### src/rtl/gpmc_pkg.sv
// Shared types and defaults for the GPMC responder: FSM state encoding, bus width,
// synchroniser depth and watchdog timeout.
package gpmc_pkg;

  localparam int AD_W               = 16;
  localparam int SYNC_STAGES_DEF    = 2;
  localparam int TIMEOUT_CYCLES_DEF = 4096;

  typedef enum logic [2:0] {
    ST_IDLE  = 3'd0,
    ST_ADDR  = 3'd1,
    ST_WAIT  = 3'd2,
    ST_WRITE = 3'd3,
    ST_READ  = 3'd4,
    ST_RDDRV = 3'd5
  } gpmc_state_e;

endpackage

### src/rtl/gpmc_sync.sv
// N-stage synchroniser bank for the four GPMC strobes plus the muxed A/D bus.
// All lanes share one delay line so data stays aligned with its strobes.
module gpmc_sync
  import gpmc_pkg::*;
#(
  parameter int N = SYNC_STAGES_DEF
) (
  input  logic            clk,
  input  logic            rst_n,
  input  logic            csn_i,
  input  logic            advn_i,
  input  logic            wein_i,
  input  logic            oen_i,
  input  logic [AD_W-1:0] ad_i,
  output logic            csn_o,
  output logic            advn_o,
  output logic            wein_o,
  output logic            oen_o,
  output logic [AD_W-1:0] ad_o
);

  localparam int BW = AD_W + 4;
  // Strobes reset to their inactive (high) level so no false edge appears after reset.
  localparam logic [BW-1:0] RST_VAL = {4'hF, {AD_W{1'b0}}};

  logic [BW-1:0] stage_q [N];

  genvar gi;
  generate
    for (gi = 0; gi < N; gi++) begin : g_stage
      if (gi == 0) begin : g_first
        always_ff @(posedge clk or negedge rst_n) begin
          if (!rst_n) stage_q[gi] <= RST_VAL;
          else        stage_q[gi] <= {csn_i, advn_i, wein_i, oen_i, ad_i};
        end
      end else begin : g_rest
        always_ff @(posedge clk or negedge rst_n) begin
          if (!rst_n) stage_q[gi] <= RST_VAL;
          else        stage_q[gi] <= stage_q[gi-1];
        end
      end
    end
  endgenerate

  assign {csn_o, advn_o, wein_o, oen_o, ad_o} = stage_q[N-1];

endmodule

### src/rtl/gpmc_target.sv
// GPMC responder (async, 16-bit muxed A/D, one chip select) turning host cycles into
// single-cycle register strobes. Optional watchdog abort: define GPMC_WATCHDOG_EN.
module gpmc_target
  import gpmc_pkg::*;
#(
  parameter int SYNC_STAGES    = SYNC_STAGES_DEF,
  parameter int TIMEOUT_CYCLES = TIMEOUT_CYCLES_DEF
) (
  input  logic            clk_100M,
  input  logic            reset_n,
  input  logic [AD_W-1:0] gpmc_ad_in,
  output logic [AD_W-1:0] gpmc_ad_out,
  output logic            gpmc_ad_oe,
  input  logic            gpmc_advn,
  input  logic            gpmc_csn1,
  input  logic            gpmc_wein,
  input  logic            gpmc_oen,
  output logic [AD_W-1:0] reg_addr,
  output logic [AD_W-1:0] reg_wdata,
  output logic            reg_wr,
  output logic            reg_rd,
  input  logic [AD_W-1:0] reg_rdata,
  output logic            bus_err
);

  logic            csn_s, advn_s, wein_s, oen_s;
  logic [AD_W-1:0] ad_s;
  logic            csn_p_q, advn_p_q, wein_p_q, oen_p_q;
  logic [AD_W-1:0] ad_p_q;
  logic            oe_q;
  gpmc_state_e     state_q;
  logic            wd_hit;

  gpmc_sync #(.N(SYNC_STAGES)) u_sync (
    .clk    (clk_100M),
    .rst_n  (reset_n),
    .csn_i  (gpmc_csn1),
    .advn_i (gpmc_advn),
    .wein_i (gpmc_wein),
    .oen_i  (gpmc_oen),
    .ad_i   (gpmc_ad_in),
    .csn_o  (csn_s),
    .advn_o (advn_s),
    .wein_o (wein_s),
    .oen_o  (oen_s),
    .ad_o   (ad_s)
  );

  wire csn_rise  = csn_s  & ~csn_p_q;
  wire advn_rise = advn_s & ~advn_p_q;
  wire wein_rise = wein_s & ~wein_p_q;
  wire wein_fall = ~wein_s & wein_p_q;
  wire oen_rise  = oen_s  & ~oen_p_q;
  wire oen_fall  = ~oen_s & oen_p_q;

  // Bus-fight guard: the pad is only driven while the host is actually reading us.
  assign gpmc_ad_oe = oe_q & ~csn_s & ~oen_s;

`ifdef GPMC_WATCHDOG_EN
  localparam int WD_W = ($clog2(TIMEOUT_CYCLES + 1) > 12) ? $clog2(TIMEOUT_CYCLES + 1) : 12;
  logic [WD_W-1:0] wd_q;

  always_ff @(posedge clk_100M or negedge reset_n) begin
    if (!reset_n)                wd_q <= '0;
    else if (state_q == ST_IDLE) wd_q <= '0;
    else                         wd_q <= wd_q + 1'b1;
  end

  assign wd_hit = (wd_q == WD_W'(TIMEOUT_CYCLES - 1));
`else
  assign wd_hit = 1'b0;
`endif

  always_ff @(posedge clk_100M or negedge reset_n) begin
    if (!reset_n) begin
      state_q     <= ST_IDLE;
      csn_p_q     <= 1'b1;
      advn_p_q    <= 1'b1;
      wein_p_q    <= 1'b1;
      oen_p_q     <= 1'b1;
      ad_p_q      <= '0;
      reg_addr    <= '0;
      reg_wdata   <= '0;
      reg_wr      <= 1'b0;
      reg_rd      <= 1'b0;
      gpmc_ad_out <= '0;
      oe_q        <= 1'b0;
      bus_err     <= 1'b0;
    end else begin
      csn_p_q  <= csn_s;
      advn_p_q <= advn_s;
      wein_p_q <= wein_s;
      oen_p_q  <= oen_s;
      ad_p_q   <= ad_s;
      reg_wr   <= 1'b0;
      reg_rd   <= 1'b0;
      if (csn_rise) begin
        // A write whose WE and CS deassert in the same sample still completes.
        state_q <= ST_IDLE;
        oe_q    <= 1'b0;
        if (state_q == ST_WRITE && wein_rise) begin
          reg_wdata <= ad_p_q;
          reg_wr    <= 1'b1;
        end
        if (state_q == ST_ADDR) bus_err <= 1'b1;
      end else if (wd_hit) begin
        state_q <= ST_IDLE;
        oe_q    <= 1'b0;
        bus_err <= 1'b1;
      end else begin
        case (state_q)
          ST_IDLE: if (!csn_s && !advn_s) state_q <= ST_ADDR;
          ST_ADDR: if (advn_rise) begin
            reg_addr <= ad_p_q;
            state_q  <= ST_WAIT;
          end
          ST_WAIT: begin
            if (!advn_s)               state_q <= ST_ADDR;
            else if (!wein_s && !oen_s) bus_err <= 1'b1;
            else if (wein_fall)        state_q <= ST_WRITE;
            else if (oen_fall) begin
              reg_rd  <= 1'b1;
              state_q <= ST_READ;
            end
          end
          ST_WRITE: if (wein_rise) begin
            reg_wdata <= ad_p_q;
            reg_wr    <= 1'b1;
            state_q   <= ST_WAIT;
          end
          ST_READ: begin
            if (!advn_s) state_q <= ST_ADDR;
            else begin
              gpmc_ad_out <= reg_rdata;
              oe_q        <= 1'b1;
              state_q     <= ST_RDDRV;
            end
          end
          ST_RDDRV: begin
            if (!advn_s) begin
              oe_q    <= 1'b0;
              state_q <= ST_ADDR;
            end else if (oen_rise) begin
              oe_q    <= 1'b0;
              state_q <= ST_WAIT;
            end
          end
          default: state_q <= ST_IDLE;
        endcase
      end
    end
  end

endmodule

### config.mk
export PLATFORM = ihp-sg13g2
export DESIGN_NAME = gpmc_target
export DESIGN_NICKNAME = d
export VERILOG_FILES = /design/src/rtl/gpmc_pkg.sv /design/src/rtl/gpmc_sync.sv /design/src/rtl/gpmc_target.sv
export SDC_FILE = /design/constraint.sdc
export NUM_CORES = 1
export LEC_CHECK = 0
export ABC_AREA = 1
export BUFFER_PORTS_ARGS = -buffer_cell sg13g2_buf_2
export CORE_MARGIN = 18
export CORE_UTILIZATION = 30
export CTS_CLUSTER_DIAMETER = 200
export DETAILED_ROUTE_END_ITERATION = 7
export PLACE_DENSITY_LB_ADDON = 0.05
export SETUP_SLACK_MARGIN = 0.05
export SYNTH_ARGS = -nofsm -noshare
export SYNTH_HDL_FRONTEND = slang
export SYNTH_SLANG_ARGS = --single-unit
### constraint.sdc
create_clock -name clk_100M -period 2.8 [get_ports clk_100M]
set_input_delay 0.56 -clock clk_100M [delete_from_list [all_inputs] [get_ports clk_100M]]
set_output_delay 0.56 -clock clk_100M [all_outputs]
set_load 0.05 [all_outputs]
# [Word level (Yosys, flattened, before mapping)]
# Index checks and enable logic that the tools add are counted.
[totals] regBits=115 input_bits=38 out_inout_bits=52 word_cells=101
[classes] eq_ne=14 mux=36 n_bitwise=16 reduce_logical=20
[ops] cell="$mux W16" count=4
[ops] cell="$mux W3" count=11
[ops] cell="$mux W1" count=19
[ops] cell="$pmux W3 S6" count=1
[ops] cell="$reduce_and A3 Y1" count=4
[ops] cell="$reduce_bool A2 Y1" count=5
[ops] cell="$ne A3 B3 Y1 const B" count=3
[ops] cell="$and A1 B1 Y1" count=8
[ops] cell="$ne A4 B4 Y1 const B" count=2
[ops] cell="$not A1 Y1" count=8
[ops] cell="$eq A3 B2 Y1 const B" count=2
[ops] cell="$eq A3 B3 Y1 const B" count=2
[ops] cell="$reduce_and A6 Y1" count=1
[ops] cell="$ne A5 B5 Y1 const B" count=1
[ops] cell="$logic_not A1 Y1" count=4
[ops] cell="$ne A2 B1 Y1 const B" count=2
[ops] cell="$reduce_and A4 Y1" count=1
[ops] cell="$eq A3 B1 Y1 const B" count=1
[ops] cell="$logic_and A1 B1 Y1" count=3
[ops] cell="$logic_not A3 Y1" count=1
[ops] cell="$ne A3 B2 Y1 const B" count=1
[ops] cell="$reduce_bool A3 Y1" count=1
[ops] cell="$pmux W1 S2" count=1

# [Longest topological paths before layout]
[logic_depth] depth_word=8 ltp_mapped=9 ltp_nobuf=9

# [Modules after synthesis]
# A second synthesis with hierarchy kept.
[hier_totals] hier_cells=309 hier_area_um2=7489.8
[modules_own_cells] module="gpmc_target" n_inst=1 cells_per_inst=245 area_per_inst_um2=5356.1 seq_area_each_um2=3674.2
[modules_own_cells] module="gpmc_sync" n_inst=1 cells_per_inst=64 area_per_inst_um2=2133.7 seq_area_each_um2=1959.6

# [Worst setup path before layout]
# OpenSTA, ideal clock, no wires.
[synth_timing] path_kind="register to output" start="register u_sync.stage_q (netlist bit u_sync.oen_o)" end="output port gpmc_ad_oe" arrival_ps=453 required_time_ps=2240 path_slack_ps=1787 stages_incl_launch_ff=2 n_path_buf=0 path_cell_list="dfrbpq_1 > and3_1"
[synth_via] elab_chain_len=2
[synth_rtl] element="start: declaration" line="gpmc_sync.sv:26" rtl="logic [BW-1:0] stage_q [N];"
[synth_rtl] element="start signal: indexed assignment" line="gpmc_sync.sv:39" rtl="else stage_q[gi] <= stage_q[gi-1];"
[synth_rtl] element="$not A1 Y1" line="gpmc_target.sv:57" rtl="assign gpmc_ad_oe = oe_q & ~csn_s & ~oen_s;"
[synth_rtl] element="$and A1 B1 Y1" line="gpmc_target.sv:57"
[synth_rtl] element="end: declaration" line="gpmc_target.sv:13" rtl="output logic gpmc_ad_oe,"
# No other way between the ends.

# [Final worst setup path]
[layout_timing] start="register state_q[1]" end="register reg_wdata[11]"
[layout_via] elab_chain_len=4 word_cells_on_any_way=5 classes_between="2 x eq/ne; 3 x reduce/logical"
[layout_rtl] element="start: declaration" line="gpmc_target.sv:31" rtl="gpmc_state_e state_q;"
[layout_rtl] element="start signal: assignment" line="gpmc_target.sv:76" rtl="state_q <= ST_IDLE;"
[layout_rtl] element="start signal: assignment" line="gpmc_target.sv:99" rtl="state_q <= ST_IDLE;"
[layout_rtl] element="start signal: assignment" line="gpmc_target.sv:107" rtl="state_q <= ST_IDLE;"
[layout_rtl] element="$eq A3 B2 Y1 *" line="gpmc_target.sv:101, gpmc_target.sv:111"
[layout_rtl] element="$logic_and A1 B1 Y1" line="gpmc_target.sv:101" rtl="if (state_q == ST_WRITE && wein_rise) begin"
[layout_rtl] element="$ne A2 B1 Y1 (no source line)"
[layout_rtl] element="$reduce_and A3 Y1 (no source line) *"
[layout_rtl] element="end signal: assignment" line="gpmc_target.sv:102" rtl="reg_wdata <= ad_p_q;"
[layout_rtl] element="end signal: assignment" line="gpmc_target.sv:127" rtl="reg_wdata <= ad_p_q;"
[layout_rtl] element="end: declaration" line="gpmc_target.sv:19" rtl="output logic [AD_W-1:0] reg_wdata,"
# Every way passes the cells marked *; elsewhere a longest branch is shown, timed or not.
# A chain may end at the register's enable or synchronous reset.

==> impl_metrics.py <==
metrics = {
    "placed_design": {
        "place_inst": 404,
        "gp_congestion": 0.517,
        "dpl.hpwl_microns": 8900,
        "dpl_cell_area_sq_um": 8300,
        "io_buffers": 89,
    },
    "global_routing": {
        "antenna_found_initial": 0,
        "overflow": 0,
        "grt_max_degree": 17,
        "grt_pass1_vias": 2779,
        "grt_pass1_wl_microns": 18900,
        "gr-usage-all-layers_pct": 4.69,
    },
    "synth": {
        "synth.largest_area_cell": "dfrbpq_1",
        "yosysWarnings": 1,
        "synthesis.area_sq_um": 7420,
        "synth_most_common_cell": "dfrbpq_1",
        "syn_nets": 333,
        "ys_seq_elements": 115,
        "yosysSeqAreaShare_pct": 75.9,
        "synth_area_leaders": "dfrbpq_1 (76%), mux2_1 (3.9%), nand2_1 (3.8%)",
        "yosys-top-cells-count": "dfrbpq_1 (115), nand2_1 (39), inv_1 (28)",
        "synthFlopType": "dfrbpq_1",
        "synth.top_cell.area_share_pct": 75.9,
        "avgSynthCellArea_sq_um": 25.1,
        "synth.distinct_cells": 21,
        "syn_inst": 295,
    },
    "floorplan": {
        "rows": 41,
        "io_pins": 90,
        "tapCellCount": 0,
        "start_util_pct": 30.5,
        "die_h_microns": 193,
        "die_area_sq_um": 37300,
        "coreArea_sq_um": 24300,
        "dieWidth_microns": 193,
    },
    "finish": {
        "diodes": 0,
        "design_area_sq_um": 9880,
        "syn2layout_area_growth_pct": 33.1,
        "layout.nets": 493,
        "fillers": 1476,
        "stdcell_count": 466,
        "drive_above_1_share_pct": 38.0,
    },
    "clock_tree": {
        "cts_sinks": 115,
        "cts_setup_buffers": 0,
        "hold_buffers": 0,
        "cts_root_buffer": "buf_8",
        "clk_pin_slew_worst_paths_ns": 0.02,
        "max-clock-path-buffers": 3,
        "h-tree-depth": 5,
        "numCtsBuffers": 49,
        "cts_resized": 0,
        "insertion_delay_ns": 0.36,
        "cts_tree": "done",
    },
    "flow_run": {
        "drv_cap": 0,
    },
    "sta": {
        "fin_worst_skew_ns": 0.00426,
        "fanout_violations": 1,
        "relSlewSlack_pct": 83.9,
        "hold_violations": 0,
        "min_period_ns": 1.46,
        "rsz0062_at_grt": "no",
        "finalSetupViolations": 0,
        "final.setup.tns_ns": 0,
        "worstMarginPinSlew_ns": 0.403,
        "finalCritPeriodShare_pct": 52.0,
        "fmax_mhz": 687,
        "maxSlewViolCount": 0,
    },
    "run_status": {
        "outcome": "finished with violations",
        "violations": "fanout limit",
    },
    "power": {
        "internal-power_mw": 4.81,
        "sequentialPowerShare_pct": 44.7,
        "p_sw_share_pct": 25.5,
        "ir_worst_vdd_uv": 8060,
        "power_frac_comb_pct": 19.0,
        "leakagePower_nw": 980,
        "pwr-share-clk_pct": 36.4,
        "power_density_nw_per_um2": 654,
        "switchingPower_mw": 1.65,
    },
    "worst_setup_path": {
        "worstPathArrival_ns": 1.69,
        "critical_path_class": "reg2reg",
        "crit_start": "state_q[1]",
        "crit_buf_inv": 3,
        "cp-endpoint": "reg_wdata[11]",
        "reg2reg_to": "reg_wdata[11]",
        "crit_top_cell": "buf_1",
        "r2r_slack_ns": 1.34,
        "reg2regPathDepth": 6,
        "worstPathRequired_ns": 3.04,
        "worstSetupEndpointType": "flop",
        "start_kind": "flop",
        "cp.depth": 6,
        "critPathMaxStageDelay_ns": 0.36,
        "slowest_stage": "nor4_2",
        "cp_top_family": "buffers and inverters",
        "worstReg2RegStart": "state_q[1]",
        "crit_chain": "inv_4 > nor4_2 > buf_1 > buf_1 > nor2_2 > a21oi_2",
        "worst-path-max-fanout": 8,
    },
    "detailed_routing": {
        "ant_nets": 0,
        "dr.pass1.iters": 4,
        "vias_per_cell": 5.31,
        "wl_metal3_microns": 5910,
        "wl_metal4_microns": 57,
        "wl_per_cell_microns": 26.7,
        "wirelength_metal2_microns": 6470,
        "totalWireLength_microns": 12400,
        "drcViolationCount": 0,
        "vias": 2474,
        "first_iter_violations": 58,
    },
    "worst_hold_path": {
        "hp-class": "reg2reg",
    },
}
-- area by class of cell --
class	count	area (sq um)	share of cell area [%]
flip-flops and latches	115	5630	57.0
clock inverters	13	70.8	0.717
inverters	32	185	1.87
clock buffers	49	1500	15.2
repair buffers	117	1010	10.3
multi-input cells	140	1470	14.9
-- how the worst min path moves through the flow --
stage / end / slack (ns) / from / depth (start not counted)
global route: ad_p_q[7] / 0.19 / u_sync.ad_o[7] / 0
global placement: ad_p_q[2] / 0.18 / u_sync.ad_o[2] / 0
floorplan: ad_p_q[0] / 0.18 / u_sync.ad_o[0] / 0
finish: ad_p_q[7] / 0.19 / u_sync.ad_o[7] / 0
CTS: ad_p_q[4] / 0.19 / u_sync.ad_o[4] / 0
detailed placement: ad_p_q[12] / 0.18 / u_sync.ad_o[12] / 0
-- kinds of logic (layout without fill, tap and decap cells) --
kind of cell	count (synthesis)	in the layout	share of synthesized area (%)
AOI/OAI and AO/OA	41	41	5.97
buffers and inverters	40	211	4.26
DFF	115	115	75.9
muxes	16	16	3.91
and+or+nand+nor	83	83	9.93
-- per-stage QoR --
step	hold WS, ns	power (mW)	utilization [%]	setup slack (ns)
5_1_grt	0.187	6.72	40.6	1.17
2_1_floorplan	0.184	3.73	-	1.79
4_1_cts	0.187	6.54	40.6	1.29
6_report	0.188	6.46	40.6	1.34
3_3_place_gp	0.184	4.16	34.1	1.27
3_5_place_dp	0.184	4.15	34.1	1.26
-- worst register-to-register path, stage delays in order (launching register included) --
cell	delay (ns)
dfrbpq_1	0.26
inv_4	0.06
nor4_2	0.37
buf_1	0.26
buf_1	0.26
nor2_2	0.07
a21oi_2	0.06
-- cell usage in the layout, fill, tap and decap left out --
master / instances
a21oi_1: 9
a21oi_2: 13
and3_1: 1
buf_1: 27
buf_16: 16
buf_2: 90
buf_8: 33
dfrbpq_1: 115
inv_1: 41
inv_2: 3
inv_4: 1
mux2_1: 16
nand2_1: 39
nand2_2: 2
nand3_1: 6
nand4_1: 2
nor2_1: 10
nor2_2: 15
nor2b_1: 1
nor3_1: 3
nor3_2: 3
nor4_2: 1
o21ai_1: 19
-- power by group through the flow --
stage | clock (mW) | sequential [mW] | combinational (mW)
floorplan | 0 | 3.43 | 0.298
global placement | 0 | 2.91 | 1.25
detailed placement | 0 | 2.90 | 1.25
CTS | 2.39 | 2.90 | 1.25
global route | 2.48 | 2.93 | 1.31
finish | 2.35 | 2.88 | 1.22
-- sequential cells by signal, summed over array words and instances (netlist names), 3 cells and up --
name / count
state_q: 3
u_sync.ad_o: 16
reg_addr: 16
ad_p_q: 16
reg_wdata: 16
gpmc_ad_out: 16
u_sync.stage_q: 20
-- routing by layer --
layer / track usage [%] / share of wire [%]
Metal2: 10.9 / 52
Metal3: 8.08 / 48
Metal5: 0 / 0
Metal4: 0 / 0.46
(Power assumes the default switching activity.)
